[config.mk]
export PLATFORM = asap7
export DESIGN_NAME = output_forward_mac
export DESIGN_NICKNAME = d
export VERILOG_FILES = /design/src/rtl/output_forward_mac.sv
export SDC_FILE = /design/constraint.sdc
export NUM_CORES = 1
export LEC_CHECK = 0
export BUFFER_PORTS_ARGS = -buffer_cell BUFx2_ASAP7_75t_R
export CORE_ASPECT_RATIO = 0.5
export CORE_MARGIN = 1.5
export CORE_UTILIZATION = 30
export CORNER = TC
export CTS_CLUSTER_SIZE = 28
export DETAILED_ROUTE_END_ITERATION = 8
export PLACE_DENSITY = 0.47
export SYNTH_ARGS = -nofsm -noshare
export SYNTH_HDL_FRONTEND = slang
export SYNTH_SLANG_ARGS = --single-unit
[constraint.sdc]
# times in ps, capacitances in fF
create_clock -name clk_i -period 1530 [get_ports clk_i]
set_input_delay 153 -clock clk_i [delete_from_list [all_inputs] [get_ports clk_i]]
set_output_delay 153 -clock clk_i [all_outputs]
set_load 10 [all_outputs]
[src/rtl/output_forward_mac.sv]
// ---------------------------------------------------------------------------
// output_forward_mac
//   Forward-pass output neuron. Multiplies N_HIDDEN hidden activations by
//   their output-layer weights, one beat per cycle, and accumulates into an
//   unsigned saturating ACC_W-bit result. The result is held on final_o with
//   final_valid_o high until the downstream backprop stage takes it.
//
// Ports
//   clk_i           in   clock, rising edge
//   rst_i           in   asynchronous reset, active-low
//   clear_i         in   synchronous abort: back to IDLE, zero all datapath state
//   start_i         in   one-cycle pulse, begins an inference (IDLE only)
//   hidden_val_i    in   hidden activation for the current beat
//   hidden_valid_i  in   hidden_val_i is valid
//   hidden_ready_o  out  beat can be accepted (ACCUM only)
//   w_idx_o         out  index of the weight expected on w_i this cycle
//   w_i             in   weight selected by w_idx_o, sampled with the beat
//   final_o         out  accumulated result
//   final_valid_o   out  result available (HOLD only)
//   final_ready_i   in   consumer takes the result
//   busy_o          out  ACCUM or HOLD
//   ovf_o           out  sticky saturation flag for the current inference
//
// N_HIDDEN must be >= 1 and fit in IDX_W bits; ACC_W+1 must be at least
// HID_W+WT_W so the product is never truncated before the add.
// ---------------------------------------------------------------------------
module output_forward_mac #(
  parameter int N_HIDDEN = 4,
  parameter int HID_W    = 10,
  parameter int WT_W     = 8,
  parameter int ACC_W    = 23,
  parameter int IDX_W    = 2
) (
  input  logic             clk_i,
  input  logic             rst_i,
  input  logic             clear_i,
  input  logic             start_i,
  input  logic [HID_W-1:0] hidden_val_i,
  input  logic             hidden_valid_i,
  output logic             hidden_ready_o,
  output logic [IDX_W-1:0] w_idx_o,
  input  logic [WT_W-1:0]  w_i,
  output logic [ACC_W-1:0] final_o,
  output logic             final_valid_o,
  input  logic             final_ready_i,
  output logic             busy_o,
  output logic             ovf_o
);

  localparam int             PROD_W   = HID_W + WT_W;
  localparam int             SUM_W    = ACC_W + 1;
  localparam logic [IDX_W-1:0] LAST_IDX = IDX_W'(N_HIDDEN - 1);

  typedef enum logic [1:0] {
    S_IDLE  = 2'd0,
    S_ACCUM = 2'd1,
    S_HOLD  = 2'd2
  } state_t;

  state_t             r_state;
  state_t             w_next_state;
  logic [ACC_W-1:0]   r_acc;
  logic [IDX_W-1:0]   r_idx;
  logic [ACC_W-1:0]   r_final;
  logic               r_ovf;

  logic [PROD_W-1:0]  w_prod;
  logic [SUM_W-1:0]   w_sum;
  logic [ACC_W-1:0]   w_acc_next;
  logic               w_sat;
  logic               w_beat;
  logic               w_last;

  // One spare bit above the accumulator catches the carry out for saturation.
  assign w_prod     = PROD_W'(hidden_val_i) * PROD_W'(w_i);
  assign w_sum      = {1'b0, r_acc} + SUM_W'(w_prod);
  assign w_sat      = w_sum[ACC_W];
  assign w_acc_next = w_sat ? '1 : w_sum[ACC_W-1:0];

  assign w_beat = hidden_valid_i && (r_state == S_ACCUM);
  assign w_last = (r_idx == LAST_IDX);

  // Handshake flags are decoded straight from state so that reset drops
  // them asynchronously along with the state register.
  assign hidden_ready_o = (r_state == S_ACCUM);
  assign final_valid_o  = (r_state == S_HOLD);
  assign busy_o         = (r_state != S_IDLE);
  assign w_idx_o        = r_idx;
  assign final_o        = r_final;
  assign ovf_o          = r_ovf;

  // NOTE: state and datapath registers use non-blocking assignments so every
  // register samples the pre-edge values, regardless of statement order.
  always_ff @(posedge clk_i or negedge rst_i) begin
    if (!rst_i) begin
      r_state <= S_IDLE;
    end else begin
      r_state <= w_next_state;
    end
  end

  // NOTE: the default assignment first keeps this block free of latches on
  // any path that does not explicitly set the next state.
  always_comb begin
    w_next_state = r_state;
    if (clear_i) begin
      w_next_state = S_IDLE;
    end else begin
      case (r_state)
        S_IDLE:  if (start_i)          w_next_state = S_ACCUM;
        S_ACCUM: if (w_beat && w_last) w_next_state = S_HOLD;
        S_HOLD:  if (final_ready_i)    w_next_state = S_IDLE;
        default:                       w_next_state = S_IDLE;
      endcase
    end
  end

  always_ff @(posedge clk_i or negedge rst_i) begin
    if (!rst_i) begin
      r_acc   <= '0;
      r_idx   <= '0;
      r_final <= '0;
      r_ovf   <= 1'b0;
    end else if (clear_i) begin
      r_acc   <= '0;
      r_idx   <= '0;
      r_final <= '0;
      r_ovf   <= 1'b0;
    end else begin
      case (r_state)
        S_IDLE: begin
          // final_o keeps the previous result visible until a new one lands.
          if (start_i) begin
            r_acc <= '0;
            r_idx <= '0;
            r_ovf <= 1'b0;
          end
        end
        S_ACCUM: begin
          if (w_beat) begin
            r_acc <= w_acc_next;
            r_ovf <= r_ovf | w_sat;
            if (w_last) begin
              r_idx   <= '0;
              r_final <= w_acc_next;
            end else begin
              r_idx <= r_idx + IDX_W'(1);
            end
          end
        end
        default: begin
          // HOLD: everything frozen until the result is taken.
        end
      endcase
    end
  end

endmodule

---- Word level (Yosys, flattened, before mapping) ----
Index checks and enable logic that the tools add are counted.
word-level totals
  bits in registers ....................... 51
  input port bits ......................... 24
operators by class
  add/sub/neg operators ................... 2
  bitwise operators ....................... 1
  multiply operators ...................... 1
  reductions and logical operators ........ 11
  multiplexer cells ....................... 23
  equal/unequal tests ..................... 7
operators by type and width
  cell                                                                      count
  23-bit two-way mux                                                        8
  23-bit case mux with 2 select lines                                       1
  23-bit by 18-bit adder with 24-bit output                                 1
  10-bit by 8-bit multiplier with 18-bit output                             1
  2-bit two-way mux                                                         8
  3-bit by 2-bit inequality test with 1-bit output (second input constant)  3
  3-bit AND reduction                                                       3
  2-bit nonzero test                                                        4
  2-bit case mux with 3 select lines                                        1
  2-bit == test (second input constant)                                     2
  2-bit case mux with 2 select lines                                        1
  1-bit two-way mux                                                         3
  3-bit inequality test (second input constant)                             1
  3-bit nonzero test                                                        1
  2-bit by 1-bit adder with 2-bit output (second input constant)            1
  2-bit by 1-bit == test with 1-bit output (second input constant)          1
  1-bit logical AND                                                         2
  2-bit logical NOT                                                         1
  1-bit case mux with 2 select lines                                        1
  1-bit OR                                                                  1

---- Depth between registers and ports, before layout ----
Gate-level depths: netlist of run 1.
  word-level depth ........................ 7
  depth in mapped cells ................... 19

---- Worst setup path after synthesis of run 1 ----
No wires, ideal clock.
  path kind ............................... input to register
  start point ............................. input w_i[0]
  end point ............................... register r_acc[5]
  data required time ...................... 1,502.2 ps
  arrival time ............................ 765.5 ps
  stages .................................. 17
  path buffers ............................ 2
  path slack .............................. 736.7 ps
  cell sequence ........................... BUFx2 NAND2x1 FAx1 FAx1 INVx1 FAx1 INVx1 FAx1 XOR2x2 OA211x2 AO21x1 AO21x1 AOI21x1 OAI22x1 BUFx3 NOR2x1 OAI22x1
on the way
  cells in the longest elaborated chain, start to end .. 6
ends and longest elaborated chain
  item                                           RTL line  RTL
  start, declared                                42        input logic [WT_W-1:0] w_i,
  10-bit by 8-bit multiplier with 18-bit output  75        assign w_prod = PROD_W'(hidden_val_i) * PROD_W'(w_i);
  23-bit by 18-bit adder with 24-bit output      76        assign w_sum = {1'b0, r_acc} + SUM_W'(w_prod);
  23-bit two-way mux                             78        assign w_acc_next = w_sat ? '1 : w_sum[ACC_W-1:0];
  23-bit two-way mux                             140       if (w_beat) begin
  23-bit case mux with 2 select lines            130       case (r_state)
  23-bit two-way mux                             124       end else if (clear_i) begin
  end signal, assigned                           141       r_acc <= w_acc_next;
  end, declared                                  62        logic [ACC_W-1:0] r_acc;
No other way between the ends. The select of a mux whose other input is x is not followed.
A chain may end at the register's enable or synchronous reset.

---- Worst setup path after layout of run 1 ----
  start point ............................. input w_i[1]
  end point ............................... register r_acc[15]
The elaborated chain is that of the path after synthesis.

==> summary.txt, run 1 <==
Run status
  – Result of the run: completed

Timing
  – Worst clock skew: 3.65 ps
  – Final cycle utilization of the critical path: 56.2%
  – Final critical-path setup slack: around 670 ps
  – WHS: between 50 and 60 ps
  – Peak Freq: ~1.2 GHz
  – Number of max-slew violations in the final report: 0
  – Headroom to the max-slew limit: roughly 22%
  – Number of hold violations in the final report: 0
  – Transition time at the pin with the least slew margin: about 250 ps
  – Post-layout minimum cycle time: 860 ps
  – Unrepaired setup endpoints after global routing: false
  – Total negative slack: 0 ps
  – Count of endpoints failing setup in the final report: 0

Clocking
  – Clock Sink Count: just over 50
  – Clock-pin slew reported for the worst setup and hold paths after clock tree synthesis: between 15 and 20 ps
  – Clock tree root buffer cell: BUFx8
  – H-tree lvl count: 2
  – Cells resized by post-CTS repair: 0
  – Clk Latency, worst-skew pair: roughly 51 ps
  – Post-CTS Setup Repair Bufs: 0
  – Post-CTS Hold Buffers: 0
  – TritonCTS clock tree: done
  – Number of CTS-inserted buffers: 5
  – Buffer depth of the longest clock path: 2

Global routing
  – Vias in the first global route: 5,800
  – Overall overflow remaining after global route: 0
  – GRT Total Usage: just under 6%
  – Largest net degree at the start of global routing: 52
  – Wire length of the first global-routing pass: approximately 3.2 mm

Final layout
  – Layout cell share with drive strength beyond 1: ~35%
  – Net count, final: 860
  – Final standard cell utilization of the core: 32.9%
  – Final cell area excluding filler cells: ~95 um2
  – Non-filler instance count after layout: ~860
  – Count of filler cells inserted in the layout: 1,408
  – Final antenna diode count: 0
  – Area growth syn-to-layout: 7.40%

Power
  – Power Internal: 176 uW
  – Clock network power share: between 7 and 8%
  – Power spent charging and discharging nets: around 180 uW
  – Share of total power consumed by net switching: between 50% and 60%
  – Combinational fraction of design power: a little over 80%
  – Share of power burned in registers: under 10%
  – VDD IR-drop max: around 1.3 mV
  – Leakage dissipation: approximately 69 nW
  – Post-layout total power: about 360 uW
  – Power per cell area: 3750 mW/mm2

Floorplan
  – I/O pin count: 53
  – Site Rows: 44
  – Die boundary height: roughly 15 um
  – Starting Density: a little under a third
  – Floorplan die width: 27.2 um
  – Core area: 287 um2
  – Die area: just over 400 um2

Detailed routing
  – Wire length the detailed router placed on M2: roughly 940 um
  – WL per Instance: ~2.3 um
  – Detailed-routed wire length on M3: 898 um
  – Number of detailed-routing iterations run before antenna repair: 4
  – Starting DRC count in detailed routing: 140
  – Final ANT Viol Nets: 0
  – Wirelength, routed: approximately 2 mm
  – Routed wl M4: roughly 120 um
  – Via count: around 6,300
  – Detailed-route DRC error count: 0
  – DR vias/cell: approximately 7.2

Min path
  – Path type of the worst min-delay path: reg -> reg

Synth
  – Synth async-reset ratio: 100%
  – Dominant synthesized flop cell: DFFASRHQNx1
  – Yosys Warn Count: 1
  – Avg Cell Area, Syn: 0.124 um2
  – Cell Area, Synth: 88.1 um2
  – Number of unique standard cell types used by synthesis: 40
  – Syn Inst Count: 708
  – Proportion of synthesized chip area in sequential cells: a little over a fifth
  – Post-synthesis sequential element count: 51

Place
  – Placed wire-length estimate after detailed placement: approximately 1.6 mm
  – Placed instance count: about 860
  – Number of port buffers: 52
  – Last weighted congestion value of the routability-driven placer: 0.563
  – Post-place instance area: 93.4 um2
  – Pre-CTS setup slack: slightly above 600 ps

Run
  – Number of violations of the max-capacitance limit: 0

Critical path
  – Type of the worst setup path: in -> reg
  – Endpoint required time on the critical path: ~1600 ps
  – Arrival time at the worst endpoint: a little under 900 ps
  – Worst Setup Start Kind: input port
  – Critical path's slowest cell: FAx1
  – Crit path max fanout: 21
  – Cell chain of the critical path: BUFx2, NAND2x1, FAx1, FAx1, INVx1, FAx1, INVx1, FAx1, OAI22x1, AO221x1, AO21x1, AO21x1, AOI21x1, OAI22x1, BUFx3, NOR2x1, OAI22x1
  – Delay of the slowest cell on the worst path: about 130 ps
  – Cell with the most instances on the worst path: FAx1
  – Type of destination of the critical path: flip-flop
synthesized netlist by cell type, types with 2 or more instances:
cell / count / area, um2
OAI21x1: 4 / 0.467
OR4x1: 3 / 0.306
OR2x2: 18 / 1.57
NOR3x1: 2 / 0.321
OA22x2: 3 / 0.437
OR3x1: 22 / 1.92
BUFx3: 2 / 0.175
AND3x1: 13 / 1.14
AO221x1: 8 / 1.17
AOI21x1: 11 / 1.28
INVx1: 123 / 5.38
AOI22x1: 3 / 0.437
AND4x1: 10 / 1.02
BUFx2: 39 / 2.84
XNOR2x2: 40 / 6.42
XOR2x2: 20 / 3.21
AND5x1: 3 / 0.350
DFFASRHQNx1: 51 / 19.3
OAI22x1: 17 / 2.48
OA21x2: 32 / 3.27
OR5x1: 2 / 0.233
AO32x1: 4 / 0.467
OA211x2: 18 / 2.10
AND2x2: 56 / 4.90
FAx1: 61 / 12.5
OA31x2: 5 / 1.09
MAJx2: 12 / 1.57
AOI211x1: 3 / 0.525
AO21x1: 34 / 2.97
NAND2x1: 60 / 5.25
NOR2x1: 20 / 1.75
layout make-up:
cell class                      count  area (um2)  area share (%)
Multi-Input combinational cell    490        60.0            63.5
Timing Repair Buffer               53        3.88            4.10
Inverter                          123        5.38            5.69
Clock buffer                        5       0.875           0.925
Clock inverter                      3       0.292           0.308
Sequential cell                    51        19.3            20.4
Tap cell                           88        2.57            2.71
Tie cell                           51        2.23            2.36
worst max-delay path, delay by kind of cell:
| kind | cells | cell delay, ps |
|---|---|---|
| buffers and inverters | 4 | 138 |
| and+or+nand+nor | 2 | 63 |
| AOI/OAI and AO/OA | 7 | 236 |
| adders and majority gates | 4 | 288 |
sequential cells by signal, summed over array words and instances (netlist names):
| name | flops |
|---|---|
| final_o | 23 |
| ovf_o | 1 |
| r_acc | 23 |
| r_state | 2 |
| w_idx_o | 2 |
cell families (layout without fill, tap and decap cells):
logic type               after synthesis  count (layout)  synth area share (%)
AND/OR/NAND/NOR                      211             211                  21.6
buffers and inverters                166             184                  9.83
AO/OA/AOI/OAI                        145             145                  19.5
adder cells (fa/ha/maj)               73              73                  15.9
XOR/XNOR                              61              61                  11.1
flip-flops                            51              51                  22.0
other                                  1              51                0.0497
layout by cell type (no fill, tap or decap), drive strengths merged, types with 2 or more instances in the layout:
cell / count
OAI22: 17
AO221: 8
AND5: 3
OR3: 22
OA21: 32
NOR3: 2
OR2: 18
OR4: 3
FA: 61
AND3: 13
AOI211: 3
OA31: 5
OAI21: 4
TIEHI: 51
BUF: 58
NAND2: 60
OA211: 18
DFFASRHQN: 51
AO21: 34
OA22: 3
MAJ: 12
XOR2: 21
INV: 126
OR5: 2
AND2: 56
AOI21: 11
AOI22: 3
AND4: 11
NOR2: 20
XNOR2: 40
AO32: 4
power by group through the flow:
stage | combinational, mW | clock, mW | sequential [mW]
after floorplan | 0.265 | 0 | 0.0322
after global placement | 0.297 | 0 | 0.0335
after detailed placement | 0.297 | 0 | 0.0335
after CTS | 0.297 | 0.0276 | 0.0328
after global routing | 0.312 | 0.0287 | 0.0332
final | 0.295 | 0.0272 | 0.0328
worst paths after layout:
path / startpoint / endpoint / slack (ps) / cells after the start
worst max-delay path: w_i[1] / r_acc[15] / 670 / 17
worst min-delay path: final_o[6] / final_o[6] / 56 / 1
worst max register to register: r_acc[6] / r_acc[15] / 755 / 15
worst min register to register: final_o[6] / final_o[6] / 56 / 1
max in group asynchronous: rst_i / r_acc[21] / 1336 / 1
min in group asynchronous: rst_i / final_o[2] / 139 / 1
routing by layer:
layer	share of wire, %	GRT usage [%]
M7	0	0
M3	45	10.7
M2	47	16.1
M4	5.9	0.816
M6	0	0
M5	2.3	1.18
Power figures use the tool's default switching activity.
==> inputs of run 2 (changes only) <==
--- a/config.mk
+++ b/config.mk
@@ -12,7 +12,7 @@
 export CORNER = TC
 export CTS_CLUSTER_SIZE = 28
 export DETAILED_ROUTE_END_ITERATION = 8
-export PLACE_DENSITY = 0.47
+export PLACE_DENSITY = 0.48
 export SYNTH_ARGS = -nofsm -noshare
 export SYNTH_HDL_FRONTEND = slang
 export SYNTH_SLANG_ARGS = --single-unit
==> constraint.sdc (replaced) <==
# times in ps, capacitances in fF
create_clock -name clk_i -period 720 [get_ports clk_i]
set_input_delay 72 -clock clk_i [delete_from_list [all_inputs] [get_ports clk_i]]
set_output_delay 72 -clock clk_i [all_outputs]
set_load 10 [all_outputs]
==> summary.txt, run 2 (synthesis gave the netlist of run 1 again) <==
Place
  – Last weighted congestion value of the routability-driven placer: 0.555 (-1.4%)
  – Number of port buffers: 52 (unchanged)
  – Post-place instance area: 96.1 um2 (+2.8%)
  – Pre-CTS setup slack: -21.4 ps (-636 ps)
  – Placed wire-length estimate after detailed placement: 1.70 mm (+4.4%)
  – Placed instance count: 885 (+3.4%)

Critical path
  – Delay of the slowest cell on the worst path: 119 ps (-10 ps)
  – Arrival time at the worst endpoint: 739 ps (-147 ps)
  – Endpoint required time on the critical path: 765 ps (-791 ps)
  – Cell chain of the critical path: FAx1, FAx1, XOR2x2, FAx1, FAx1, INVx1, AO21x1, AO21x1, OA21x2, OA21x2, XNOR2x2, OR3x1, OA211x2
  – Type of the worst setup path: reg -> reg
  – Worst Setup Start Kind: flip-flop
  – Setup slack of the worst register-to-register path: 26 ps (-728 ps)
  – Critical path's slowest cell: FAx1
  – Cell with the most instances on the worst path: FAx1
  – Crit path max fanout: 4 (-81%)
  – Type of destination of the critical path: flip-flop

Final layout
  – Net count, final: 891 (+3.6%)
  – Final antenna diode count: 0 (unchanged)
  – Final cell area excluding filler cells: 97.6 um2 (+3.2%)
  – Area growth syn-to-layout: 10.8%
  – Layout cell share with drive strength beyond 1: 37.1% (+2.5 points)
  – Non-filler instance count after layout: 895 (+3.6%)
  – Leading cell types in the layout, fill and taps excluded: INVx1 (123), FAx1 (61), NAND2x1 (60)
  – Count of filler cells inserted in the layout: 1,456 (+3.4%)
  – Most common cell after layout, fill and taps aside: INVx1

Floorplan
  – Die area: 412 um2 (unchanged)
  – I/O pin count: 53 (unchanged)
  – Floorplan die width: 27.2 um (unchanged)
  – Die boundary height: 15.1 um (unchanged)
  – Site Rows: 44 (unchanged)
  – Core area: 287 um2 (unchanged)
  – Starting Density: 30.6% (unchanged)

Global routing
  – Vias in the first global route: 5,800 (unchanged)
  – Wire length of the first global-routing pass: 3.20 mm (+1.0%)
  – GRT Total Usage: 6.02% (+0.074 points)
  – Overall overflow remaining after global route: 0 (unchanged)
  – Largest net degree at the start of global routing: 52 (unchanged)

Timing
  – Headroom to the max-slew limit: 23.9% (+1.9 points)
  – Post-layout minimum cycle time: between 600 and 700 ps
  – Count of endpoints failing setup in the final report: 0 (unchanged)
  – Number of hold violations in the final report: 0 (unchanged)
  – Worst clock skew: 3.52 ps (-0.125 ps)
  – Transition time at the pin with the least slew margin: 243 ps (-6.04 ps)
  – Final critical-path setup slack: 26.5 ps (-643 ps)
  – Number of max-slew violations in the final report: 0 (unchanged)
  – WHS: 44.7 ps (-11.2 ps)
  – Unrepaired setup endpoints after global routing: false
  – Final cycle utilization of the critical path: 96.3%
  – Peak Freq: approximately 1.4 GHz

Detailed routing
  – Detailed-route DRC error count: 0 (unchanged)
  – WL per Instance: 2.26 um (-2.2%)
  – Number of detailed-routing iterations run before antenna repair: 4 (unchanged)
  – Final ANT Viol Nets: 0 (unchanged)
  – DR vias/cell: 7.07 (-2.2%)
  – Wirelength, routed: 2.03 mm (+1.3%)
  – Starting DRC count in detailed routing: 224 (+60%)
  – Via count: 6,329 (+1.3%)

Clocking
  – Clock Sink Count: 51 (unchanged)
  – Clock-pin slew reported for the worst setup and hold paths after clock tree synthesis: 20 ps (about the same)
  – Clk Latency, worst-skew pair: 51 ps (about the same)
  – Post-CTS Hold Buffers: 0 (unchanged)
  – Cells resized by post-CTS repair: 0 (unchanged)
  – Buffer depth of the longest clock path: 2 (unchanged)
  – Number of CTS-inserted buffers: 5 (unchanged)
  – TritonCTS clock tree: done
  – Clock tree root buffer cell: BUFx8
  – H-tree lvl count: 2 (unchanged)

Power
  – Leakage dissipation: 73.0 nW (+5.7%)
  – Power per cell area: 8040 mW/mm2 (+110%)
  – VDD IR-drop max: 2.49 mV (+92%)

Min path
  – Path type of the worst min-delay path: in -> reg

Run
  – Number of violations of the max-capacitance limit: 0 (unchanged)

Run status
  – Result of the run: completed
==> run 2: through the flow <==
step / power, mW / util [%] / setup TNS (ps)
2_1_floorplan: 0.631 / - / 0
3_3_place_gp: 0.722 / 33.4 / -130
3_5_place_dp: 0.724 / 33.4 / -488
4_1_cts: 0.781 / 33.9 / 0
5_1_grt: 0.825 / 34.0 / 0
6_report: 0.785 / 34.0 / 0
==> run 2: routing by layer <==
layer | wire length (um) | track usage [%]
M2 | 950 | 16.2
M3 | 925 | 11.0
M4 | 104 | 0.825
M5 | 47 | 1.12
M6 | 0 | 0
M7 | 0 | 0
==> run 2: layout make-up <==
cell class,count,area (um2),area share [%]
Tie cell,51,2.23,2.29
Tap cell,88,2.57,2.63
Clock inverter,3,0.481,0.493
Sequential cell,51,19.3,19.8
Multi-Input combinational cell,490,60.0,61.5
Timing Repair Buffer,84,6.71,6.87
Inverter,123,5.38,5.51
Clock buffer,5,0.875,0.896
==> run 2: path summary, 6_finish.rpt <==
path | start | endpoint | cells after the start
worst max-delay path | r_acc[5] | final_o[16] | 13
worst min-delay path | final_ready_i | r_state[1] | 3
min in group asynchronous | rst_i | final_o[3] | 1
worst max register to register | r_acc[5] | final_o[16] | 13
max in group asynchronous | rst_i | final_o[21] | 1
worst min register to register | final_o[6] | final_o[6] | 1
==> run 2: what timing repair did <==
action | 4_1_cts | 5_1_grt
endpoints found under the setup margin | 0 | 38
setup buffers | 0 | 2
hold endpoints to repair | 0 | 0
==> run 2: power by group <==
group | leakage (nW) | internal (mW) | total, mW | switching, mW
sequential | 7.25 | 0.0608 | 0.0706 | 0.00973
clock | 1.51 | 0.0261 | 0.0577 | 0.0315
combinational | 64.2 | 0.310 | 0.656 | 0.346
==> run 2: worst max-delay path: cells and delay by family (launching register included) <==
family	cells	cell delay [ps]
xor+xnor	2	81
compound gates	5	153
simple gates	1	28
fa+ha+maj	4	311
flops	1	80
buf+inv	1	30
